[config.mk]
export PLATFORM = ihp-sg13g2
export DESIGN_NAME = mux_scan_capture_flat
export DESIGN_NICKNAME = d
export VERILOG_FILES = /design/src/rtl/mux_scan_pkg.sv /design/src/rtl/mux_scan_capture_if.sv /design/src/rtl/mux_scan_capture_scan_counter.sv /design/src/rtl/mux_scan_capture.sv /design/src/flat_wrapper.sv
export SDC_FILE = /design/constraint.sdc
export NUM_CORES = 1
export LEC_CHECK = 0
export BUFFER_PORTS_ARGS = -buffer_cell sg13g2_buf_2
export CORE_MARGIN = 25
export CORE_UTILIZATION = 55
export DETAILED_ROUTE_END_ITERATION = 16
export PLACE_DENSITY = 0.85
export SLEW_MARGIN = 30
export SYNTH_ARGS = -nofsm -noshare
export SYNTH_HDL_FRONTEND = slang
export SYNTH_SLANG_ARGS = --single-unit
[constraint.sdc]
create_clock -name clk -period 3.21 [get_ports clk]
set_clock_uncertainty 0.15 [all_clocks]
set_input_delay 0.4815 -clock clk [delete_from_list [all_inputs] [get_ports clk]]
set_output_delay 0.4815 -clock clk [all_outputs]
set_load 0.01 [all_outputs]
[src/rtl/mux_scan_pkg.sv]
// Shared types and constants for the 4-source mux scan/capture stage.
package mux_scan_pkg;

   typedef enum logic [1:0] {
      ST_IDLE = 2'd0,
      ST_SCAN = 2'd1,
      ST_DONE = 2'd2
   } state_e;

   localparam int SEL_W = 2;
   localparam logic [SEL_W-1:0] LAST_IDX = 2'd3;

   // Four N-bit unsigned samples need two extra bits to sum without overflow.
   function automatic int sum_w(input int n);
      return n + 2;
   endfunction

endpackage

[src/rtl/mux_scan_capture_if.sv]
// Bus between the scan/capture stage and its mux and result consumer.
interface mux_scan_capture_if
   import mux_scan_pkg::*;
#(
   parameter int N = 5
) ();

   // start is a level sampled on a rising edge with no ready (ignored while
   // scanning); done is a one-cycle valid qualifying max_val/max_idx/sum,
   // which then hold until the next done.
   logic                 start;
   logic [SEL_W-1:0]     mux_sel;
   logic [N-1:0]         mux_out;
   logic                 busy;
   logic                 done;
   logic [N-1:0]         max_val;
   logic [SEL_W-1:0]     max_idx;
   logic [sum_w(N)-1:0]  sum;

   modport master (
      output start, mux_out,
      input  mux_sel, busy, done, max_val, max_idx, sum
   );

   modport slave (
      input  start, mux_out,
      output mux_sel, busy, done, max_val, max_idx, sum
   );

endinterface

[src/rtl/mux_scan_capture_scan_counter.sv]
// Source-index counter for the scan: clear, enable, terminal count at LAST_IDX.
module scan_counter
   import mux_scan_pkg::*;
(
   input  logic             clk,
   input  logic             rst,
   input  logic             clr,
   input  logic             en,
   output logic [SEL_W-1:0] cnt,
   output logic             tc
);

   logic [SEL_W-1:0] cnt_q, cnt_d;

   always_comb begin
      cnt_d = cnt_q;
      if (clr) begin
         cnt_d = '0;
      end else if (en) begin
         cnt_d = cnt_q + 1'b1;
      end
   end

   always_ff @(posedge clk or negedge rst) begin
      if (!rst) begin
         cnt_q <= '0;
      end else begin
         cnt_q <= cnt_d;
      end
   end

   assign cnt = cnt_q;
   assign tc  = (cnt_q == LAST_IDX);

endmodule

[src/rtl/mux_scan_capture.sv]
// Scans the four mux sources one per cycle and captures max, its index and sum.
module mux_scan_capture
   import mux_scan_pkg::*;
#(
   parameter int N = 5
) (
   input  logic              clk,
   input  logic              rst,
   mux_scan_capture_if.slave bus,
   output logic [1:0]        dbg_state
);

   localparam int SW = sum_w(N);

   localparam logic [1:0] IDLE = ST_IDLE;
   localparam logic [1:0] SCAN = ST_SCAN;
   localparam logic [1:0] DONE = ST_DONE;

   logic [1:0]       state_q, state_d;
   logic [N-1:0]     acc_max_q, acc_max_d;
   logic [SEL_W-1:0] acc_idx_q, acc_idx_d;
   logic [SW-1:0]    acc_sum_q, acc_sum_d;
   logic [N-1:0]     max_val_q, max_val_d;
   logic [SEL_W-1:0] max_idx_q, max_idx_d;
   logic [SW-1:0]    sum_q, sum_d;

   logic             cnt_clr;
   logic             cnt_en;
   logic [SEL_W-1:0] cnt;
   logic             cnt_tc;

   logic             take;
   logic [N-1:0]     smp_max;
   logic [SEL_W-1:0] smp_idx;
   logic [SW-1:0]    smp_sum;

   scan_counter u_cnt (
      .clk (clk),
      .rst (rst),
      .clr (cnt_clr),
      .en  (cnt_en),
      .cnt (cnt),
      .tc  (cnt_tc)
   );

   // Strict compare keeps the lowest index on ties; sample 0 always seeds.
   always_comb begin
      take    = (cnt == '0) || (bus.mux_out > acc_max_q);
      smp_max = take ? bus.mux_out : acc_max_q;
      smp_idx = take ? cnt : acc_idx_q;
      smp_sum = acc_sum_q + SW'(bus.mux_out);
   end

   always_comb begin
      state_d   = state_q;
      cnt_clr   = 1'b0;
      cnt_en    = 1'b0;
      acc_max_d = acc_max_q;
      acc_idx_d = acc_idx_q;
      acc_sum_d = acc_sum_q;
      max_val_d = max_val_q;
      max_idx_d = max_idx_q;
      sum_d     = sum_q;

      case (state_q)
         IDLE, DONE: begin
            if (bus.start) begin
               state_d   = SCAN;
               cnt_clr   = 1'b1;
               acc_max_d = '0;
               acc_idx_d = '0;
               acc_sum_d = '0;
            end else begin
               state_d = IDLE;
            end
         end
         SCAN: begin
            cnt_en    = 1'b1;
            acc_max_d = smp_max;
            acc_idx_d = smp_idx;
            acc_sum_d = smp_sum;
            if (cnt_tc) begin
               state_d   = DONE;
               max_val_d = smp_max;
               max_idx_d = smp_idx;
               sum_d     = smp_sum;
            end
         end
         default: begin
            state_d   = IDLE;
            cnt_clr   = 1'b1;
            acc_max_d = '0;
            acc_idx_d = '0;
            acc_sum_d = '0;
         end
      endcase
   end

   always_ff @(posedge clk or negedge rst) begin
      if (!rst) begin
         state_q   <= IDLE;
         acc_max_q <= '0;
         acc_idx_q <= '0;
         acc_sum_q <= '0;
         max_val_q <= '0;
         max_idx_q <= '0;
         sum_q     <= '0;
      end else begin
         state_q   <= state_d;
         acc_max_q <= acc_max_d;
         acc_idx_q <= acc_idx_d;
         acc_sum_q <= acc_sum_d;
         max_val_q <= max_val_d;
         max_idx_q <= max_idx_d;
         sum_q     <= sum_d;
      end
   end

   // Control outputs decode straight from the state flop, so reset clears them at once.
   assign bus.busy    = (state_q == SCAN);
   assign bus.done    = (state_q == DONE);
   assign bus.mux_sel = (state_q == SCAN) ? cnt : '0;
   assign bus.max_val = max_val_q;
   assign bus.max_idx = max_idx_q;
   assign bus.sum     = sum_q;
   assign dbg_state   = state_q;

endmodule

[src/flat_wrapper.sv]
// flat-port wrapper written by rule: the top's interface ports become plain ports
module mux_scan_capture_flat import mux_scan_pkg::*;
#(
   parameter int N = 5
)
  (clk, rst, dbg_state, bus_start, bus_mux_out, bus_mux_sel, bus_busy, bus_done, bus_max_val, bus_max_idx, bus_sum);
  mux_scan_capture_if #(.N(N)) bus_i ();
  input  logic clk;
  input  logic rst;
  output logic [1:0] dbg_state;
  input wire logic [$bits(bus_i.start)-1:0] bus_start;
  input wire logic [$bits(bus_i.mux_out)-1:0] bus_mux_out;
  output wire logic [$bits(bus_i.mux_sel)-1:0] bus_mux_sel;
  output wire logic [$bits(bus_i.busy)-1:0] bus_busy;
  output wire logic [$bits(bus_i.done)-1:0] bus_done;
  output wire logic [$bits(bus_i.max_val)-1:0] bus_max_val;
  output wire logic [$bits(bus_i.max_idx)-1:0] bus_max_idx;
  output wire logic [$bits(bus_i.sum)-1:0] bus_sum;
  assign bus_i.start = bus_start;
  assign bus_i.mux_out = bus_mux_out;
  assign bus_mux_sel = bus_i.mux_sel;
  assign bus_busy = bus_i.busy;
  assign bus_done = bus_i.done;
  assign bus_max_val = bus_i.max_val;
  assign bus_max_idx = bus_i.max_idx;
  assign bus_sum = bus_i.sum;
  mux_scan_capture #(.N(N)) u_core (.clk(clk), .rst(rst), .bus(bus_i), .dbg_state(dbg_state));
endmodule
==> results of run 1 <==
==> stage by stage <==
step	area, µm²	instances	hold WS, ps	power (mW)	util
finish	3683	257	129.7	1.703	0.6344
global route	3683	257	160.2	1.826	0.6344
CTS	3683	257	135.2	1.711	0.6344
detailed placement	3553	248	125.1	1.514	0.6119
global placement	3553	248	120.2	1.494	0.6119
floorplan	3308	216	137.2	1.304	-
==> layer usage <==
layer / routed length (µm) / global-route usage / vias to the layer above / share of wire
Metal4: 185 / 0.003200 / 0 / 0.031
Metal1: - / - / 849 / -
Metal2: 3048 / 0.1344 / 699 / 0.52
Metal5: 0 / 0 / - / 0
Metal3: 2672 / 0.08205 / 53 / 0.45
==> path summary, 6_finish.rpt <==
kind	cells past startpoint	slack, ps	end	start
setup / recovery	5	1320	bus_busy	u_core.dbg_state[0]$_DFFE_PN0P_
max in group asynchronous	3	2060	u_core.u_cnt.cnt[0]$_DFFE_PN0P_	rst
min in group asynchronous	1	330	u_core.bus.sum[4]$_DFFE_PN0P_	rst
setup reg to reg	7	1480	u_core.bus.sum[0]$_DFFE_PN0P_	u_core.dbg_state[0]$_DFFE_PN0P_
hold reg to reg	2	130	u_core.bus.sum[5]$_DFFE_PN0P_	u_core.bus.sum[5]$_DFFE_PN0P_
hold / removal	2	130	u_core.bus.sum[5]$_DFFE_PN0P_	u_core.bus.sum[5]$_DFFE_PN0P_
==> synthesized netlist by cell type <==
cell | instances | area [µm²]
a21o_1 | 12 | 152.4
a21oi_1 | 14 | 127.0
a21oi_2 | 1 | 14.52
a221oi_1 | 7 | 101.6
a22oi_1 | 7 | 75.94
and2_1 | 3 | 27.22
buf_1 | 8 | 58.06
buf_2 | 2 | 18.14
buf_8 | 2 | 47.17
dfrbpq_1 | 32 | 1568
inv_1 | 21 | 114.3
inv_2 | 1 | 7.258
mux2_1 | 2 | 36.29
nand2_1 | 21 | 152.4
nand2b_1 | 8 | 72.58
nand3_1 | 8 | 72.58
nand4_1 | 5 | 54.43
nor2_1 | 13 | 94.35
nor2b_1 | 5 | 45.36
nor2b_2 | 1 | 12.70
nor3_1 | 4 | 36.29
o21ai_1 | 25 | 226.8
or2_1 | 2 | 18.14
or4_1 | 1 | 14.52
xnor2_1 | 6 | 87.09
xor2_1 | 5 | 72.58
==> flip-flops by register name, indices dropped and copies added, names as in the netlist <==
signal and cells:
u_core.acc_sum_q 7, u_core.bus.sum 7, u_core.acc_max_q 5, u_core.bus.max_val 5
u_core.acc_idx_q 2, u_core.bus.max_idx 2, u_core.dbg_state 2, u_core.u_cnt.cnt 2
==> critical path, cell delays in order (launching register included) <==
cell      delay [ps]
dfrbpq_1         220
nand2b_1         240
inv_2            120
buf_1            180
buf_1            170
buf_2            120
==> cells in the final DEF (no fill, tap or decap), types with 3 or more instances in the layout <==
| master | n |
|---|---|
| nand2_1 | 21 |
| buf_2 | 27 |
| a21oi_1 | 14 |
| buf_4 | 9 |
| xor2_1 | 5 |
| o21ai_1 | 25 |
| a21o_1 | 12 |
| a22oi_1 | 7 |
| dfrbpq_1 | 32 |
| buf_1 | 17 |
| nor2_1 | 13 |
| xnor2_1 | 6 |
| nand2b_1 | 8 |
| nand4_1 | 5 |
| a221oi_1 | 7 |
| nand3_1 | 8 |
| nor2b_1 | 5 |
| inv_1 | 21 |
| nor3_1 | 4 |
| and2_1 | 3 |
==> cells by family (layout without fill, tap and decap cells) <==
| kind of cell | Yosys count | count (layout) | share of synthesized area |
|---|---|---|---|
| xor gates and xnor gates | 11 | 11 | 0.04828 |
| AOI/OAI and AO/OA | 66 | 66 | 0.2111 |
| muxes | 2 | 2 | 0.01097 |
| and+or+nand+nor | 71 | 71 | 0.1816 |
| DFF | 32 | 32 | 0.4740 |
| buffers and inverters | 34 | 75 | 0.07406 |
==> area by class of cell <==
cell class	count	share of cell area
sequential	32	0.4256
multi-input combinational	150	0.4059
timing repair buffer	44	0.1000
clock buffer	9	0.03547
inverter	22	0.03300
==> power by group <==
part / internal, mW / switching (mW)
Sequential: 0.795 / 0.0898
Clock: 0.102 / 0.0917
Combinational: 0.269 / 0.355
==> impl_metrics.ini, run 1 <==
[sta]
rsz0062_at_grt = no
fin_ws_ps = 1319
max_slew_margin = 0.8830
post-route-min-period_ps = 1891
setup_tns_ps = 0
drv_fanout = 0
fmax_mhz = 528.9
min_period_over_period = 0.5890
slew_viol_final = 0
hold_violations = 0
setup_viol = 0
worst_pin_slew_ps = 293.3

[setup_path]
end_kind = output pin
worstPathMaxFanout = 8
startpoint_type = flop
required_ps = 2580
critPathKind = flop to output pin
cp.arrival_ps = 1260

[floorplan]
rows = 20
fp.dieW_um = 127.6
die_h_um = 127.6
dieArea_um2 = 16270
nWellTaps = 0
initial_core_util = 0.5697
ios = 28
core_um2 = 5806

[placed_design]
place.detailed.hpwl_mm = 4.552
port_buffers = 27
place.gp.congestion = 0.4819
dp_slack_ps = 1273

[drt]
drtAntennaViolNets = 0
wirelength_mm = 5.905
dr.pass1.iters = 4
num_vias = 1601
wl_per_cell_um = 22.98
viasPerCell = 6.230
drc = 0
drtIter0Drc = 151

[yosys]
syn_nets = 224
ys_seq_area_frac = 0.4740
yosysWarnings = 1
ys_types = 26
syn_area_per_cell_um2 = 15.31
ys_ff_latch = 32
synth_cells = 216
synth.cell_area_um2 = 3308

[finish]
syn_to_final_growth_pct = 11.35
nets = 267
drive_gt1_frac = 0.1518
seq_area_um2 = 1568
fillers = 322
n_antenna_cell = 0
multiInputGateArea_um2 = 1495

[power]
powerDensity_nw_per_um2 = 462.3
p_leak_nw = 149.4
peakVddDrop_mv = 5.855

[cts]
cts_hold_buf = 0
cts_setup_buffers = 0
cts-root-buf = buf_4
numCtsBuffers = 9
cts_sinks = 32
cts-htree-levels = 3
cts_tree = done
cts_buffer_depth = 2
clk_latency_ps = 220
post_cts_resized = 0
clk_pin_slew_ps = 30

[global_route]
grt_pass1_wl_mm = 9.612
grt_pass1_vias = 1607
antenna_found_initial = 0
grt_overflow = 0
grt_max_degree = 9
grtUsageTotal = 0.05328

[status]
status = completed

[min_path]
hold_path.class = flop to flop

[flow_run]
drv_cap = 0
Power figures use the tool's default switching activity.
==> run 2, diff against run 1 <==
- CORE_UTILIZATION: 55 -> 52
- clock period: 3.21 -> 1.53 ns (I/O delays scaled with it)
==> run 2 against run 1 <==
  * Global-route usage is 0.070 points higher
  * Non-clock buffer count rose by 9
  * Combinational power rose by 120%
  * Worst setup slack worse by 1200 ps
  * Sequential cell count did not move
  * Sequential share of layout area decreased by 0.84 points
  * Highest routed layer unchanged
==> impl_metrics.ini, run 2 (same netlist as run 1, synthesis figures left out) <==
[status]
status = completed

[floorplan]
ios = 28
initial_core_util = 0.5524
core_um2 = 5988
die_h_um = 129.8
nWellTaps = 0
rows = 20
fp.dieW_um = 129.8
dieArea_um2 = 16840

[drt]
drtAntennaViolNets = 0
dr.pass1.iters = 4
drc = 0
wirelength_mm = 6.136
drtIter0Drc = 125
wl_per_cell_um = 23.07
viasPerCell = 6.229
num_vias = 1657

[cts]
cts_sinks = 32
clk_pin_slew_ps = 40
cts-htree-levels = 3
cts_hold_buf = 0
cts_setup_buffers = 0
post_cts_resized = 0
cts_buffer_depth = 2
cts-root-buf = buf_4
numCtsBuffers = 9
cts_tree = done
clk_latency_ps = 220

[global_route]
grtUsageTotal = 0.05398
grt_pass1_wl_mm = 10.45
busiest_layer = Metal2
metal3_usage = 0.08465
antenna_found_initial = 0
grt_max_degree = 9
grt_overflow = 0
grt_pass1_vias = 1682
grt_use_metal4 = 0
metal2_usage = 0.1370

[setup_path]
path_cells = a22oi_1 -> a221oi_1 -> or4_1 -> nand2_1 -> a21o_1 -> mux2_1
cp.arrival_ps = 1360
critPathKind = flop to flop
critPathSlowestCell = dfrbpq_1
required_ps = 1480
slowest_delay_ps = 260
startpoint_type = flop
worstPathMaxFanout = 5
end_kind = flop

[power]
powerDensity_nw_per_um2 = 963.0
p_sw_mw = 1.146
p_leak_nw = 160.1
p_comb_frac = 0.373
pwr-share-clk = 0.112
intPower_mw = 2.472
peakVddDrop_mv = 10.58
switching_share = 0.3167
power.share.sequential = 0.515

[sta]
fin_ws_ps = 119.1
drv_fanout = 0
post-route-min-period_ps = 1411
rsz0062_at_grt = no
max_slew_margin = 0.8796
worst_pin_slew_ps = 301.8
setup_tns_ps = 0
min_period_over_period = 0.9221
slew_viol_final = 0
holdWs_ps = 67.51
setup_viol = 0
fmax_mhz = 708.8
hold_violations = 0

[finish]
syn_to_final_growth_pct = 13.60
n_antenna_cell = 0
most-common-layout-cells = dfrbpq_1 (32), buf_2 (28), o21ai_1 (25), buf_1 (24)
layout_commonest_cell = dfrbpq_1
drive_gt1_frac = 0.1541
fin_cells = 266
nets = 276

[placed_design]
dp_slack_ps = 86.23
placed_cells = 257
port_buffers = 27
place.gp.congestion = 0.4775
place.detailed.hpwl_mm = 4.882

[flow_run]
drv_cap = 0

[min_path]
hold_path.class = primary input to flop
==> run 2: cell count changes in the layout (fill, tap and decap cells not counted), sizes merged <==
cell  change
buf       +9
==> run 2: through the flow <==
stage | instance area (µm²) | util | power [mW]
floorplan | 3308 | - | 2.735
global placement | 3627 | 0.6058 | 3.167
detailed placement | 3627 | 0.6058 | 3.230
CTS | 3758 | 0.6276 | 3.637
global route | 3758 | 0.6276 | 3.891
finish | 3758 | 0.6276 | 3.619
==> run 2: final cells by class <==
class | count | area [µm²]
multi-input combinational | 150 | 1495
clock buffer | 9 | 130.6
timing repair buffer | 53 | 442.7
sequential | 32 | 1568
inverter | 22 | 121.6
fill | 315 | 2230
==> run 2: metal layers <==
layer | wire length (µm) | vias up
Metal1 | - | 869
Metal2 | 3050 | 735
Metal3 | 2833 | 53
Metal4 | 252 | 0
Metal5 | 0 | -
==> run 2: power groups by stage <==
stage	Clock, mW	Combinational, mW	Sequential [mW]
3_3_place_gp	0	1.31	1.86
3_5_place_dp	0	1.35	1.88
2_1_floorplan	0	0.874	1.86
4_1_cts	0.414	1.36	1.86
5_1_grt	0.460	1.53	1.90
6_report	0.405	1.35	1.86
==> run 2: worst paths after layout <==
| kind | slack [ps] | endpoint | depth (start not counted) | start |
|---|---|---|---|---|
| worst min-delay path | 70 | u_core.dbg_state[0]$_DFFE_PN0P_ | 2 | bus_start |
| worst min register to register | 130 | u_core.bus.sum[5]$_DFFE_PN0P_ | 2 | u_core.bus.sum[5]$_DFFE_PN0P_ |
| min in group asynchronous | 100 | u_core.acc_sum_q[4]$_DFFE_PN0P_ | 1 | rst |
| worst max-delay path | 120 | u_core.acc_sum_q[5]$_DFFE_PN0P_ | 6 | u_core.acc_sum_q[0]$_DFFE_PN0P_ |
| worst max register to register | 120 | u_core.acc_sum_q[5]$_DFFE_PN0P_ | 6 | u_core.acc_sum_q[0]$_DFFE_PN0P_ |
| max in group asynchronous | 830 | u_core.acc_sum_q[6]$_DFFE_PN0P_ | 2 | rst |
==> run 2: worst max-delay path, delay by kind of cell, from the launching register on <==
family / cells / cell delay (ps)
muxes: 1 / 120
and+or+nand+nor: 2 / 280
AOI/OAI and AO/OA: 3 / 490
DFF: 1 / 260
==> run 3, diff against run 2 <==
- REMOVE_ABC_BUFFERS: unset -> 1
==> run 3 against run 2 <==
  * Sequential power barely moved
  * Maximum frequency rose by 2.2%
  * Sequential cell count is the same
  * Global-route usage shrank 0.34 points
  * Largest power group unchanged
  * Worst setup slack better by 30 ps
  * Hold slack worse by 4.8 ps
  * Sequential share of layout area shrank 0.28 points
  * Final cell count grew 0.38%
  * Critical path depth unchanged
  * Routed wire length down 4.0%
  * Die area did not move
  * Clock power shrank 1%
==> impl_metrics.ini, run 3 (same netlist as run 1, synthesis figures left out) <==
[floorplan]
ios = 28
dieArea_um2 = 16840
initial_core_util = 0.5524
core_um2 = 5988
die_h_um = 129.8
rows = 20
nWellTaps = 0
fp.dieW_um = 129.8

[placed_design]
placed_cell_area_um2 = 3651
place.gp.congestion = 0.4927
place.detailed.hpwl_mm = 4.622
port_buffers = 27

[finish]
most-common-layout-cells = dfrbpq_1 (32), buf_2 (29), o21ai_1 (25), buf_1 (23)
utilization = 0.6318
drive_gt1_frac = 0.1610
n_antenna_cell = 0
fillers = 329
nets = 277
final_area_um2 = 3783
syn_to_final_growth_pct = 14.37
layout_commonest_cell = dfrbpq_1

[status]
status = completed

[cts]
cts_buffer_depth = 2
cts_sinks = 32
cts_setup_buffers = 0
cts-htree-levels = 3
clk_pin_slew_ps = 40
cts_tree = done
numCtsBuffers = 9
clk_latency_ps = 220
cts-root-buf = buf_4

[global_route]
grtUsageTotal = 0.05056
antenna_found_initial = 0
grt_pass1_vias = 1650
grt_overflow = 0
grt_pass1_wl_mm = 9.734
grt_max_degree = 9

[drt]
num_vias = 1639
drc = 0
wl_per_cell_um = 22.06
drtIter0Drc = 153
dr.pass1.iters = 4
wirelength_mm = 5.890
drtAntennaViolNets = 0
viasPerCell = 6.139

[sta]
setup_tns_ps = 0
post-route-min-period_ps = 1381
min_period_over_period = 0.9026
rsz0062_at_grt = no
drv_fanout = 0
setup_viol = 0
worst_pin_slew_ps = 273.3
holdWs_ps = 62.75
hold_violations = 0
max_slew_margin = 0.8910
slew_viol_final = 0
fmax_mhz = 724.1

[setup_path]
startpoint_type = flop
cp.arrival_ps = 1000
end_kind = output pin
critPathSlowestCell = dfrbpq_1
slowest_delay_ps = 220
critPathKind = flop to output pin
regToRegSetupSlack_ps = 210
worstPathMaxFanout = 8
cpMostUsedCell = buf_2
path_cells = nand2b_1 -> inv_2 -> buf_2 -> nand2_1 -> inv_1 -> buf_2
required_ps = 1150

[flow_run]
drv_cap = 0

[power]
fin_total_pwr_mw = 3.599
powerDensity_nw_per_um2 = 951.4
p_leak_nw = 155.8
peakVddDrop_mv = 8.500

[min_path]
hold_path.class = primary input to flop
## run 3: changes by cell type in the layout (fill, tap and decap cells not counted), sizes merged
| cell | change |
|---|---|
| buf | +1 |
## run 3: final cells by class
type                            count  area, µm²  share of cell area
Sequential cell                    32       1568              0.4144
Multi-Input combinational cell    150       1495              0.3952
Timing Repair Buffer               54      468.1              0.1237
Clock buffer                        9      130.6             0.03453
Inverter                           22      121.6             0.03213
## run 3: worst max-delay path: cells and delay by family, from the launching register on
| family | cells | cell delay (ps) |
|---|---|---|
| buf+inv | 4 | 350 |
| flops | 1 | 220 |
| simple gates | 2 | 210 |
## run 3: timing repair
action / 4_1_cts / 5_1_grt
resized for setup: 0 / 1
setup endpoints to repair: 0 / 1
hold buffers: 0 / 0
## run 3: per-layer routing
| metal | track usage | vias to the layer above | wire, µm | part of all wire |
|---|---|---|---|---|
| Metal5 | 0 | - | 0 | 0 |
| Metal4 | 0.0007937 | 0 | 202 | 0.034 |
| Metal3 | 0.07725 | 37 | 2559 | 0.43 |
| Metal2 | 0.1302 | 730 | 3128 | 0.53 |
| Metal1 | - | 872 | - | - |
## run 3: path summary, 6_finish.rpt
| path | to | from | depth (start not counted) |
|---|---|---|---|
| hold reg to reg | u_core.bus.max_val[3]$_DFFE_PN0P_ | u_core.bus.max_val[3]$_DFFE_PN0P_ | 2 |
| max in group asynchronous | u_core.acc_sum_q[5]$_DFFE_PN0P_ | rst | 3 |
| min in group asynchronous | u_core.acc_max_q[2]$_DFFE_PN0P_ | rst | 1 |
| setup / recovery | bus_mux_sel[0] | u_core.dbg_state[0]$_DFFE_PN0P_ | 6 |
| setup reg to reg | u_core.bus.max_val[4]$_DFFE_PN0P_ | u_core.dbg_state[0]$_DFFE_PN0P_ | 7 |
| hold / removal | u_core.dbg_state[0]$_DFFE_PN0P_ | bus_start | 2 |
## run 3: where the power goes
part	internal, mW	switching [mW]
sequential	1.67	0.193
combinational	0.600	0.736
clock	0.214	0.186
## run 3: through the flow
stage          std cells  setup slack (ps)
3_5_place_dp         258             77.20
4_1_cts              267             86.04
3_3_place_gp         258             120.6
6_report             267             149.0
2_1_floorplan        204            -337.9
5_1_grt              267             34.88
